File: src/rtl/mem_port_arbiter.sv
// mem_port_arbiter: shares one pipelined memory port between instruction fetch
// and the data port. Data has fixed priority over fetch. A starvation counter
// forces one fetch grant after STARVE_MAX consecutive denied cycles. Reads are
// tracked by a LAT-deep tag pipeline so that each response is routed to the
// requester that issued it.
// Ports:
//   clk, rst                            clock, synchronous active-high reset
//   if_req/if_addr/if_gnt               fetch request, address, combinational grant
//   if_rvalid/if_rdata                  fetch response
//   flush                               kills in-flight fetch reads, blocks fetch grant
//   d_req/d_addr/d_we/d_wdata/d_gnt     data request (d_we == 0 is a read), grant
//   d_rvalid/d_rdata                    data response
//   mem_req/mem_addr/mem_we/mem_wdata   access issued to memory
//   mem_rdata                           memory read data, valid LAT cycles after issue
module mem_port_arbiter #(
   parameter int unsigned LAT        = 2,
   parameter int unsigned STARVE_MAX = 4
) (
   input  logic        clk,
   input  logic        rst,
   input  logic        if_req,
   input  logic [31:0] if_addr,
   output logic        if_gnt,
   output logic        if_rvalid,
   output logic [31:0] if_rdata,
   input  logic        flush,
   input  logic        d_req,
   input  logic [31:0] d_addr,
   input  logic [3:0]  d_we,
   input  logic [31:0] d_wdata,
   output logic        d_gnt,
   output logic        d_rvalid,
   output logic [31:0] d_rdata,
   output logic        mem_req,
   output logic [31:0] mem_addr,
   output logic [3:0]  mem_we,
   output logic [31:0] mem_wdata,
   input  logic [31:0] mem_rdata
);

   localparam int unsigned SW = $clog2(STARVE_MAX + 1);
   localparam logic [SW-1:0] STARVE_LIMIT = SW'(STARVE_MAX);

   logic [SW-1:0]  starve_cnt;
   logic [LAT-1:0] tag_valid;
   logic [LAT-1:0] tag_owner;   // 0 = fetch, 1 = data
   logic [LAT-1:0] tag_keep;
   logic           fetch_ok;
   logic           push_valid;

   // Arbitration and request mux; reset suppresses every grant.
   always_comb begin
      fetch_ok  = if_req && !flush && !rst;
      if_gnt    = fetch_ok && (!d_req || (starve_cnt == STARVE_LIMIT));
      d_gnt     = d_req && !rst && !if_gnt;
      mem_req   = if_gnt || d_gnt;
      mem_addr  = 32'h0;
      mem_we    = 4'h0;
      mem_wdata = 32'h0;
      if (if_gnt) begin
         mem_addr = if_addr;
      end else if (d_gnt) begin
         mem_addr  = d_addr;
         mem_we    = d_we;
         mem_wdata = d_wdata;
      end
      push_valid = mem_req && (mem_we == 4'h0);
   end

   // Flush invalidates every fetch-owned tag, including the one at the output.
   always_comb begin
      tag_keep = flush ? (tag_valid & tag_owner) : tag_valid;
   end

   // Response routing from the oldest tag.
   always_comb begin
      if_rvalid = tag_keep[LAT-1] && !tag_owner[LAT-1] && !rst;
      d_rvalid  = tag_keep[LAT-1] &&  tag_owner[LAT-1] && !rst;
      if_rdata  = mem_rdata;
      d_rdata   = mem_rdata;
   end

   // In-flight tag pipeline: stage 0 holds the access issued last cycle.
   always_ff @(posedge clk) begin
      if (rst) begin
         tag_valid <= '0;
         tag_owner <= '0;
      end else begin
         tag_valid[0] <= push_valid;
         tag_owner[0] <= d_gnt;
         for (int i = 1; i < int'(LAT); i++) begin
            tag_valid[i] <= tag_keep[i-1];
            tag_owner[i] <= tag_owner[i-1];
         end
      end
   end

   // Starvation counter: counts consecutive cycles fetch was eligible but denied.
   always_ff @(posedge clk) begin
      if (rst) begin
         starve_cnt <= '0;
      end else if (fetch_ok && !if_gnt) begin
         if (starve_cnt != STARVE_LIMIT) begin
            starve_cnt <= starve_cnt + SW'(1);
         end
      end else begin
         starve_cnt <= '0;
      end
   end

endmodule

File: config.mk
export PLATFORM = ihp-sg13g2
export DESIGN_NAME = mem_port_arbiter
export DESIGN_NICKNAME = d
export VERILOG_FILES = /design/src/rtl/mem_port_arbiter.sv
export SDC_FILE = /design/constraint.sdc
export NUM_CORES = 1
export LEC_CHECK = 0
export ABC_AREA = 1
export BUFFER_PORTS_ARGS = -buffer_cell sg13g2_buf_2
export CAP_MARGIN = 20
export CELL_PAD_IN_SITES_DETAIL_PLACEMENT = 1
export CELL_PAD_IN_SITES_GLOBAL_PLACEMENT = 1
export CORE_MARGIN = 25
export CORE_UTILIZATION = 18
export CTS_BUF_LIST = sg13g2_buf_16
export DETAILED_ROUTE_END_ITERATION = 10
export PLACE_DENSITY = 0.85
export SYNTH_ARGS = -nofsm -noshare
export SYNTH_HDL_FRONTEND = slang
export SYNTH_SLANG_ARGS = --single-unit
export TNS_END_PERCENT = 50
File: constraint.sdc
create_clock -name clk -period 1.6 [get_ports clk]
set_clock_uncertainty 0.05 [all_clocks]
set_input_delay 0 -clock clk [delete_from_list [all_inputs] [get_ports clk]]
set_output_delay 0 -clock clk [all_outputs]
set_load 0.1 [all_outputs]
After elaboration in Yosys (flattened, before gate mapping):

Index checks and enable logic that the tools add are counted.
Widths: inputs -> output; s select.

* flip-flop bits (word level): 7
* bits in latches: 0
* memory bits (writable): 0
* memory bits (read-only): 0
* input port bits: 137
* output and inout bits: 137
* logic and storage cells: 35
* memories: 0

* add/sub/neg operators: 1
* multipliers: 0
* divide/modulo/power cells: 0
* $lt $le $gt $ge: 0
* equality and inequality tests: 2
* shifts and indexed selects: 0
* mux-type cells: 7
* bitwise gates (word level): 2
* reductions and logical operators: 20

Operator list (number)
* $mux 32: 4
* $logic_and 1x1->1: 11
* $mux 4: 2
* $logic_not 1->1: 5
* $logic_not 4->1: 1
* $add 3x1->3 const B: 1
* $eq 3x3->1 const B: 1
* $ne 3x3->1 const B: 1
* $and 2x2->2: 1
* $logic_or 1x1->1: 2
* $mux 2: 1
* $reduce_or 2->1: 1
* $not 1->1: 1

Depth between registers and ports, before layout:

Gate-level depths: netlist (run 1).

* word-level depth: 10
* mapped depth: 9
* mapped depth without buffers: 7

Worst setup path after synthesis (run 1):

Ideal clock, no wire load.

* path kind: flip-flop to output port
* start point: reg tag_valid[1]
* end point: out if_rvalid
* arrival time: 1.428 ns
* data required time: 1.550 ns
* slack: 0.122 ns
* stages on the path, launching flop included: 3
* path buffers: 0
* path through: dfrbpq_1 -> inv_1 -> nor4_1

* cells in the longest elaborated chain, start to end: 4

Ends and longest elaborated chain
* from (decl): RTL line 45 `logic [LAT-1:0] tag_valid;`
* from (signal, indexed assignment): RTL line 92 `tag_valid[i] <= tag_keep[i-1];`
* $and 2x2->2: RTL line 72 `tag_keep = flush ? (tag_valid & tag_owner) : tag_valid;`
* $mux 2 *: RTL line 72
* $logic_and 1x1->1 * (2 in series): RTL line 77 `if_rvalid = tag_keep[LAT-1] && !tag_owner[LAT-1] && !rst;`
* to (decl): RTL line 24 `output logic if_rvalid,`

Mark *: on every way between the ends. The rest lies on a longest branch, timed or not.

Worst setup path after layout (run 1):

* start point: in flush
* end point: out mem_wdata[26]

* cells in the longest elaborated chain, start to end: 8

Ends and longest elaborated chain
* from (decl): RTL line 26 `input logic flush,`
* $logic_not 1->1 *: RTL line 53 `fetch_ok = if_req && !flush && !rst;`
* $logic_and 1x1->1 * (2 in series): RTL line 53
* $logic_and 1x1->1 *: RTL line 54 `if_gnt = fetch_ok && (!d_req || (starve_cnt == STARVE_LIMIT));`
* $logic_not 1->1: RTL line 55 `d_gnt = d_req && !rst && !if_gnt;`
* $logic_and 1x1->1: RTL line 55
* $mux 32: RTL line 62 `end else if (d_gnt) begin`
* $mux 32 *: RTL line 60 `if (if_gnt) begin`
* to (decl): RTL line 37 `output logic [31:0] mem_wdata,`

Marks and branches as above.

==> flow_summary_export.csv, run 1 <==
group,metric,value,unit
run_status,outcome,"finished, final reports clean",
placement,placed_area,3453,um^2
synthesis,synth_area,2415,um^2
drt,wl_metal2,7.226,mm
sta,finalHoldViolCount,0,
pwr,internal-power,0.7067,mW
global_route,first_global_vias,2064,
floorplan,io_pins,274,
setup_path,slowest_delay,0.37,ns
clock_network,ctsResizeCount,0,
floorplan,dieArea,27500,um^2
clock_network,clk_latency,0.12,ns
sta,worst_pin_slew,0.8485,ns
clock_network,cts_tree,"built",
hold_path,whs_endpoint,"tag_owner[1]",
layout,final_cell_mix,"buf_2 (178), inv_1 (45), nand2_1 (35)",
layout,instances_no_fill,412,
drt,post_drt_wl_per_cell,32.23,um
layout,final_cell_area,4133,um^2
pwr,totalPowerFinal,1.445,mW
drt,drcViolationCount,0,
pwr,ir_drop,3.583,mV
setup_path,rrSetupSlack,0.57,ns
floorplan,initial_utilization,18.49,%
setup_path,cp.arrival,1.40,ns
layout,areaGrowthSynthToFinish,71.15,%
clock_network,htree_levels,1,
floorplan,taps,0,
placement,dp_hpwl,10.18,mm
synthesis,syn_area_per_cell,9.621,um^2
synthesis,yosysSeqAreaShare,14.20,%
synthesis,ys_ff_latch,7,
floorplan,fp.dieH,165.8,um
setup_path,cp-start-kind,"input pin",
sta,drv_fanout,0,
sta,max_freq,687.5,MHz
synthesis,synth.distinct_cells,21,
clock_network,clkSinkCount,7,
drt,antenna_left,0,
sta,final.min_clock_period,1.454,ns
sta,tns,0,ns
synthesis,netlist_instances,251,
synthesis,yosys_warnings,1,
sta,fin_crit_sh,90.90,%
global_route,grt_pass1_wl,18.32,mm
layout,final_common_cell,"buf_2",
pwr,comb_power_share,59.5,%
run,drv_cap,0,
pwr,leakage,546.2,nW
placement,placed_cells,375,
drt,wl_metal4,9,um
global_route,grt_usage,6.152,%
setup_path,crit_path_cell_trace,"dlygate4sd3_1 > buf_2 > nor3_2 > nand2_2 > nand2_2 > buf_8 > buf_2 > buf_1 > nor2b_1 > buf_2",
clock_network,cts_buffer_depth,2,
hold_path,min_path_type,"input pin to flop",
floorplan,die_w,165.8,um
setup_path,critical-path-slowest-cell,"dlygate4sd3_1",
setup_path,r2r-end,"tag_valid[0]",
setup_path,critPathCaptureType,"output pin",
sta,setup_slack,0.1455,ns
global_route,grt_start_max_net_pins,9,
hold_path,holdPathStages,2,
setup_path,regToRegStartpoint,"starve_cnt[0]",
setup_path,critPathLaunch,"flush",
sta,max_slew_margin,66.16,%
clock_network,clk_pin_slew,0.02,ns
pwr,cellPowerDensity,349.7,nW/um^2
layout,antenna_cells,0,
clock_network,cts_buffers,3,
drt,drtIter0Drc,61,
setup_path,cp.required,1.55,ns
placement,dp_slack,0.3622,ns
drt,metal3WireLength,6.043,mm
pwr,sw_frac_of_total,51.07,%
pwr,p_clk_share,23.6,%
sta,rsz0062_at_grt,"no",
setup_path,ff2ff_path_depth,9,
sta,finalMaxSlewViolations,0,
layout,layout.nets,550,
setup_path,path_class,"input pin to output pin",
setup_path,crit_top_cell,"buf_2",
global_route,antenna_found_initial,0,
setup_path,worstPathMaxFanout,8,
drt,drt_wl_total,13.28,mm
drt,viasPerCell,4.461,
global_route,grt_overflow,0,
clock_network,ctsRootBufferMaster,"buf_16",
drt,vias,1838,
pwr,pwr-share-seq,16.9,%
placement,place.gp.congestion,0.6205,
pwr,p_switching,0.7382,mW
drt,drt_first_pass_iters,4,
floorplan,num_rows,30,
placement,portBuffers,177,
floorplan,core,13060,um^2
layout,drive_gt1_share,46.36,%
hold_path,hold_start,"rst",
sta,setup_viol,0,
drt,top_layer,"Metal4",
metrics by stage:
stage                     utilization, %  hold WS, ns
after floorplan                        -     0.005853
after CTS                          31.64     0.001025
after detailed placement           26.43     -0.04946
after global routing               31.64      0.01922
after global placement             26.43     -0.04946
final                              31.64     0.007997
worst max-delay path: cells and delay by family:
family	cells	cell delay (ns)
and+or+nand+nor	4	0.41
buffers and inverters	6	1.00
repair_timing:
item	in CTS	in global routing
hold buffers	33	0
hold endpoints to repair	65	0
setup buffers	0	0
cell type report:
cell class | count | area, um^2
Timing Repair Buffer | 226 | 2279
Sequential cell | 7 | 342.9
Multi-Input combinational cell | 123 | 1072
Clock inverter | 1 | 5.443
Tie cell | 7 | 50.80
Inverter | 45 | 246.8
Clock buffer | 3 | 136.1
Fill cell | 1064 | 8930
worst max-delay path by stage:
stage,end,cells after the start
floorplan,if_rvalid,2
global placement,mem_addr[17],9
detailed placement,mem_wdata[26],10
CTS,mem_wdata[26],10
global route,mem_addr[30],9
finish,mem_wdata[26],10
cell families (layout without fill, tap and decap cells):
kind of cell	after synthesis	count (layout)	share of synthesized area, %
buf+inv	120	275	41.10
simple gates	87	87	30.43
compound gates	35	35	13.37
flops	7	7	14.20
other cells	1	7	0.3005
xor+xnor	1	1	0.6011
Yosys cell counts, drive strengths merged:
library cell / n / area [um^2]
o21ai: 33 / 299.4
nor2: 8 / 65.32
xor2: 1 / 14.52
nor2b: 33 / 299.4
buf: 75 / 745.7
nor4: 1 / 10.89
nand2b: 1 / 9.072
a21oi: 2 / 23.59
inv: 45 / 246.8
dfrbpq: 7 / 342.9
tiehi: 1 / 7.258
nand2: 39 / 297.6
nand3: 2 / 18.14
nor3: 3 / 34.47
sequential cells by signal, indices dropped and copies added (netlist names):
register / flops
starve_cnt: 3
tag_owner: 2
tag_valid: 2
metal layers:
layer	global-route usage (%)	up-vias
Metal5	0	-
Metal4	0.03195	0
Metal3	9.996	4
Metal2	15.13	838
Metal1	-	996
power groups by stage:
stage	clock [mW]	sequential, mW	combinational [mW]
6_report	0.341	0.245	0.860
3_5_place_dp	0	0.246	0.522
4_1_cts	0.346	0.245	0.863
3_3_place_gp	0	0.246	0.515
5_1_grt	0.355	0.245	0.890
2_1_floorplan	0	0.246	0.688
(Power assumes the default switching activity.)
==> run 2, diff against run 1 <==
--- a/config.mk
+++ b/config.mk
@@ -10,11 +10,11 @@
 export CAP_MARGIN = 20
 export CELL_PAD_IN_SITES_DETAIL_PLACEMENT = 1
 export CELL_PAD_IN_SITES_GLOBAL_PLACEMENT = 1
-export CORE_MARGIN = 25
-export CORE_UTILIZATION = 18
+export CORE_MARGIN = 20
+export CORE_UTILIZATION = 17
 export CTS_BUF_LIST = sg13g2_buf_16
 export DETAILED_ROUTE_END_ITERATION = 10
-export PLACE_DENSITY = 0.85
+export PLACE_DENSITY = 0.81
 export SYNTH_ARGS = -nofsm -noshare
 export SYNTH_HDL_FRONTEND = slang
 export SYNTH_SLANG_ARGS = --single-unit
==> constraint.sdc (replaced) <==
create_clock -name clk -period 1.5 [get_ports clk]
set_clock_uncertainty 0.05 [all_clocks]
set_input_delay 0 -clock clk [delete_from_list [all_inputs] [get_ports clk]]
set_output_delay 0 -clock clk [all_outputs]
set_load 0.1 [all_outputs]
==> run 2 against run 1 <==
Effect of this change:
- final cell count fell by 0.24%
- critical path depth fell by 1
- non-clock buffer count is 1 lower
- sequential share of layout area shrank 1.1 points
- total power is 13% higher
- largest cell class unchanged
- critical endpoint is now mem_addr[28]
==> flow_summary_export.csv, run 2 (synthesis gave the netlist of run 1 again) <==
group,metric,value,unit
run_status,outcome,"finished, final reports clean",
floorplan,taps,0,
sta,drv_fanout,0,
sta,worst_pin_slew,0.8495,ns
layout,layout.nets,549,
layout,instances_no_fill,411,
global_route,grt_pass1_wl,17.58,mm
sta,max_freq,763.2,MHz
drt,post_drt_wl_per_cell,31.10,um
setup_path,critPathCaptureType,"output pin",
sta,fin_crit_sh,87.35,%
global_route,grt_usage,6.462,%
global_route,grt_overflow,0,
clock_network,clkSinkCount,7,
clock_network,clk_pin_slew,0.02,ns
drt,drt_wl_total,12.78,mm
setup_path,cp.required,1.45,ns
drt,antenna_left,0,
placement,placed_cells,375,
layout,drive_gt1_share,46.23,%
layout,final_cell_mix,"buf_2 (159), inv_1 (45), nand2_1 (35)",
drt,viasPerCell,4.467,
floorplan,initial_utilization,17.96,%
drt,drt_first_pass_iters,4,
sta,rsz0062_at_grt,"no",
sta,final.min_clock_period,1.310,ns
global_route,grt_start_max_net_pins,9,
placement,dp_hpwl,9.976,mm
drt,wl_metal2,6.601,mm
clock_network,htree_levels,1,
sta,tns,0,ns
placement,placed_area,4126,um^2
floorplan,fp.dieH,159.2,um
clock_network,ctsResizeCount,0,
placement,place.gp.congestion,0.6517,
floorplan,num_rows,30,
clock_network,cts_tree,"built",
global_route,antenna_found_initial,0,
setup_path,path_class,"flop to output pin",
sta,whs,0.005552,ns
run,drv_cap,0,
drt,drcViolationCount,0,
layout,largest_register_ffs,3,
layout,reg.largest.list,"starve_cnt: 3 flops, tag_owner: 2 flops, tag_valid: 2 flops",
layout,final_common_cell,"buf_2",
setup_path,worstPathMaxFanout,8,
drt,drtIter0Drc,43,
floorplan,die_w,159.2,um
sta,setup_viol,0,
layout,top_register,"starve_cnt",
placement,portBuffers,177,
clock_network,clk_latency,0.12,ns
sta,finalHoldViolCount,0,
layout,final_cell_area,4790,um^2
sta,max_slew_margin,66.12,%
drt,wl_metal4,46,um
clock_network,cts_buffer_depth,2,
clock_network,ctsRootBufferMaster,"buf_16",
layout,antenna_cells,0,
setup_path,cp-start-kind,"flop",
pwr,cellPowerDensity,340.4,nW/um^2
drt,metal3WireLength,6.136,mm
pwr,ir_drop,4.703,mV
hold_path,min_path_type,"input pin to flop",
layout,areaGrowthSynthToFinish,98.35,%
floorplan,dieArea,25340,um^2
sta,finalMaxSlewViolations,0,
setup_path,cp.arrival,1.26,ns
drt,vias,1836,
pwr,leakage,550.0,nW
clock_network,cts_buffers,3,
floorplan,io_pins,274,
global_route,first_global_vias,2000,
clock_network,cts_setup_buffers,0,
floorplan,core,13440,um^2
## run 2: cell types whose count changed in the layout (fill, tap and decap cells not counted), sizes merged
cell         previous run  this run
dlygate4sd3            33        32
## run 2: area by class of cell
cell class              count  area (um^2)
clock buffers               3        136.1
clock inverters             1        5.443
fillers                  1054         8655
inverters                  45        246.8
multi-input cells         123         1072
flip-flops and latches      7        342.9
tie cells                   7        50.80
repair buffers            225         2936
## run 2: repair_timing
action | 4_1_cts | 5_1_grt
hold buffers | 32 | 0
endpoints found under the setup margin | 0 | 0
endpoints found under the hold margin | 64 | 0
## run 2: critical path: stages, from the launching register on
cell	delay [ns]
dfrbpq_1	0.20
nor2_2	0.05
nand2_2	0.04
nand2_2	0.05
nand2_2	0.06
nand2_2	0.11
buf_2	0.13
buf_1	0.15
o21ai_1	0.11
buf_2	0.24
## run 2: power breakdown
| part | internal (mW) | switching, mW |
|---|---|---|
| clock | 0.292 | 0.0716 |
| sequential | 0.260 | 0.00121 |
| combinational | 0.278 | 0.728 |
| total | 0.830 | 0.800 |
## run 2: final timing paths
kind / from / slack [ns] / endpoint / depth (start not counted)
max: starve_cnt[0] / 0.19 / mem_addr[28] / 9
min: rst / 0.006 / tag_owner[1] / 2
max reg2reg: starve_cnt[0] / 0.52 / tag_valid[0] / 8
min reg2reg: tag_owner[0] / 0.22 / tag_owner[1] / 2
## run 2: per-stage QoR
step	utilization, %	total power, mW	setup WS (ns)
3_5_place_dp	30.69	0.9104	0.2954
3_3_place_gp	30.69	0.9024	0.3271
2_1_floorplan	-	0.9958	0.02164
4_1_cts	35.63	1.638	0.1559
5_1_grt	35.63	1.675	0.05815
6_report	35.63	1.631	0.1897
## run 2: routing by layer
layer	part of all wire [%]	track usage [%]	vias up
Metal5	0	0	-
Metal4	0.36	0.07119	0
Metal3	48	10.93	12
Metal2	52	15.34	829
Metal1	-	-	995
==> run 3, diff against run 2 <==
--- a/config.mk
+++ b/config.mk
@@ -7,12 +7,10 @@
 export LEC_CHECK = 0
 export ABC_AREA = 1
 export BUFFER_PORTS_ARGS = -buffer_cell sg13g2_buf_2
-export CAP_MARGIN = 20
 export CELL_PAD_IN_SITES_DETAIL_PLACEMENT = 1
 export CELL_PAD_IN_SITES_GLOBAL_PLACEMENT = 1
 export CORE_MARGIN = 20
 export CORE_UTILIZATION = 17
-export CTS_BUF_LIST = sg13g2_buf_16
 export DETAILED_ROUTE_END_ITERATION = 10
 export PLACE_DENSITY = 0.81
 export SYNTH_ARGS = -nofsm -noshare
==> run 3 against run 2 <==
Effect of this change:
- flip-flop and latch count did not move
- critical path depth fell by 1
- die area did not move
==> flow_summary_export.csv, run 3 (synthesis gave the netlist of run 1 again) <==
group,metric,value,unit
drt,viasPerCell,4.604,
clock_network,cts_setup_buffers,0,
layout,fill_cells,1026,
setup_path,worstPathMaxFanout,8,
sta,setup_viol,0,
floorplan,fp.dieH,159.2,um
clock_network,htree_levels,1,
sta,final.min_clock_period,1.415,ns
sta,finalHoldViolCount,0,
drt,post_drt_wl_per_cell,32.08,um
drt,vias,1906,
layout,drive_gt1_share,46.86,%
floorplan,io_pins,274,
drt,drcViolationCount,0,
setup_path,cp.arrival,1.37,ns
layout,instances_no_fill,414,
global_route,grt_start_max_net_pins,9,
clock_network,ctsRootBufferMaster,"buf_4",
setup_path,rrSetupSlack,0.52,ns
layout,top_register,"starve_cnt",
setup_path,cp_top_family,"buffers and inverters",
placement,placed_cells,375,
floorplan,num_rows,30,
drt,drt_first_pass_iters,4,
pwr,ir_drop,2.704,mV
layout,layout.nets,552,
sta,max_freq,706.6,MHz
pwr,cellPowerDensity,284.5,nW/um^2
floorplan,die_w,159.2,um
placement,dp_hpwl,9.976,mm
setup_path,slowest_delay,0.37,ns
sta,rsz0062_at_grt,"yes",
hold_path,hold_start,"d_we[0]",
layout,multi_input_area,1072,um^2
clock_network,clk_latency,0.16,ns
setup_path,cp.required,1.45,ns
setup_path,cp-start-kind,"input pin",
run,drv_cap,0,
setup_path,critPathLaunch,"rst",
layout,final_cell_mix,"buf_2 (127), inv_1 (45), nand2_1 (35), dlygate4sd3_1 (35)",
floorplan,taps,0,
pwr,leakage,544.7,nW
floorplan,dieArea,25340,um^2
sta,max_slew_margin,66.05,%
placement,placed_area,4126,um^2
setup_path,regToRegStartpoint,"starve_cnt[0]",
clock_network,clkSinkCount,7,
setup_path,crit_path_cell_trace,"dlygate4sd3_1 > buf_2 > nor2_1 > nand2_2 > buf_2 > buf_2 > nor2b_1 > buf_2",
global_route,grt_pass1_wl,17.77,mm
clock_network,cts_buffer_depth,2,
hold_path,holdPathStages,4,
sta,fin_crit_sh,94.35,%
drt,drtIter0Drc,40,
setup_path,critPathCaptureType,"output pin",
floorplan,core,13440,um^2
hold_path,whs_endpoint,"tag_valid[0]",
sta,tns,0,ns
layout,reg.largest.list,"starve_cnt: 3 flops, tag_owner: 2 flops, tag_valid: 2 flops",
global_route,grt_usage,6.489,%
setup_path,path_class,"input pin to output pin",
placement,place.gp.congestion,0.6517,
global_route,first_global_vias,2031,
layout,register_area,342.9,um^2
drt,drt_wl_total,13.28,mm
floorplan,initial_utilization,17.96,%
global_route,antenna_found_initial,0,
run_status,outcome,"finished, final reports clean",
sta,worst_pin_slew,0.8512,ns
hold_path,min_path_type,"input pin to flop",
setup_path,ff2ff_path_depth,8,
sta,drv_fanout,0,
layout,areaGrowthSynthToFinish,108.0,%
clock_network,cts_tree,"built",
layout,largest_register_ffs,3,
layout,antenna_cells,0,
setup_path,r2r-end,"tag_valid[0]",
setup_path,critical-path-slowest-cell,"dlygate4sd3_1",
layout,final_common_cell,"buf_2",
layout,final_cell_area,5022,um^2
drt,antenna_left,0,
clock_network,cts_buffers,3,
placement,portBuffers,177,
global_route,grt_overflow,0,
clock_network,clk_pin_slew,0.03,ns
setup_path,crit_top_cell,"buf_2",
sta,finalMaxSlewViolations,0,
setup_path,critPathBufInv,5,
run 3: where the power goes:
part	total [mW]	switching [mW]	internal, mW
Clock	0.121	0.0457	0.0750
Sequential	0.260	0.00115	0.259
Combinational	1.05	0.736	0.312
run 3: how the worst max path moves through the flow:
| stage | cells past startpoint | slack, ns | endpoint |
|---|---|---|---|
| floorplan | 2 | 0.02 | if_rvalid |
| global placement | 9 | 0.33 | mem_addr[14] |
| detailed placement | 9 | 0.30 | mem_addr[24] |
| CTS | 9 | 0.02 | mem_addr[24] |
| global route | 8 | -0.03 | mem_wdata[13] |
| finish | 8 | 0.08 | mem_wdata[3] |
run 3: area by class of cell:
| type | count | share of cell area [%] |
|---|---|---|
| inverters | 45 | 4.913 |
| flip-flops and latches | 7 | 6.828 |
| repair buffers | 228 | 64.92 |
| tie cells | 7 | 1.012 |
| clock buffers | 3 | 0.8671 |
| clock inverters | 1 | 0.1084 |
| multi-input cells | 123 | 21.35 |
run 3: through the flow:
step                util (%)  hold slack, ns  setup WS (ns)  total power, mW
floorplan                  -        0.005853        0.02164           0.9958
global placement       30.69        -0.04945         0.3271           0.9024
detailed placement     30.69        -0.04945         0.2954           0.9104
CTS                    35.30         0.01259        0.02050            1.398
global route           37.35         0.03831       -0.03324            1.472
finish                 37.35         0.01591        0.08470            1.429
run 3: per-layer routing:
layer | wire length [um] | track usage, %
Metal2 | 6923 | 15.54
Metal3 | 6250 | 10.87
Metal4 | 108 | 0.07119
Metal5 | 0 | 0
run 3: worst register-to-register path: cells and delay by family (launching register included):
kind	cells	stage delay [ns]
buf+inv	1	0.16
flops	1	0.20
compound gates	1	0.06
simple gates	6	0.40
run 3: timing repair:
| item | CTS | global route |
|---|---|---|
| resized for setup | 0 | 48 |
| hold buffers | 35 | 0 |
| endpoints found under the setup margin | 0 | 54 |
| endpoints found under the hold margin | 67 | 0 |
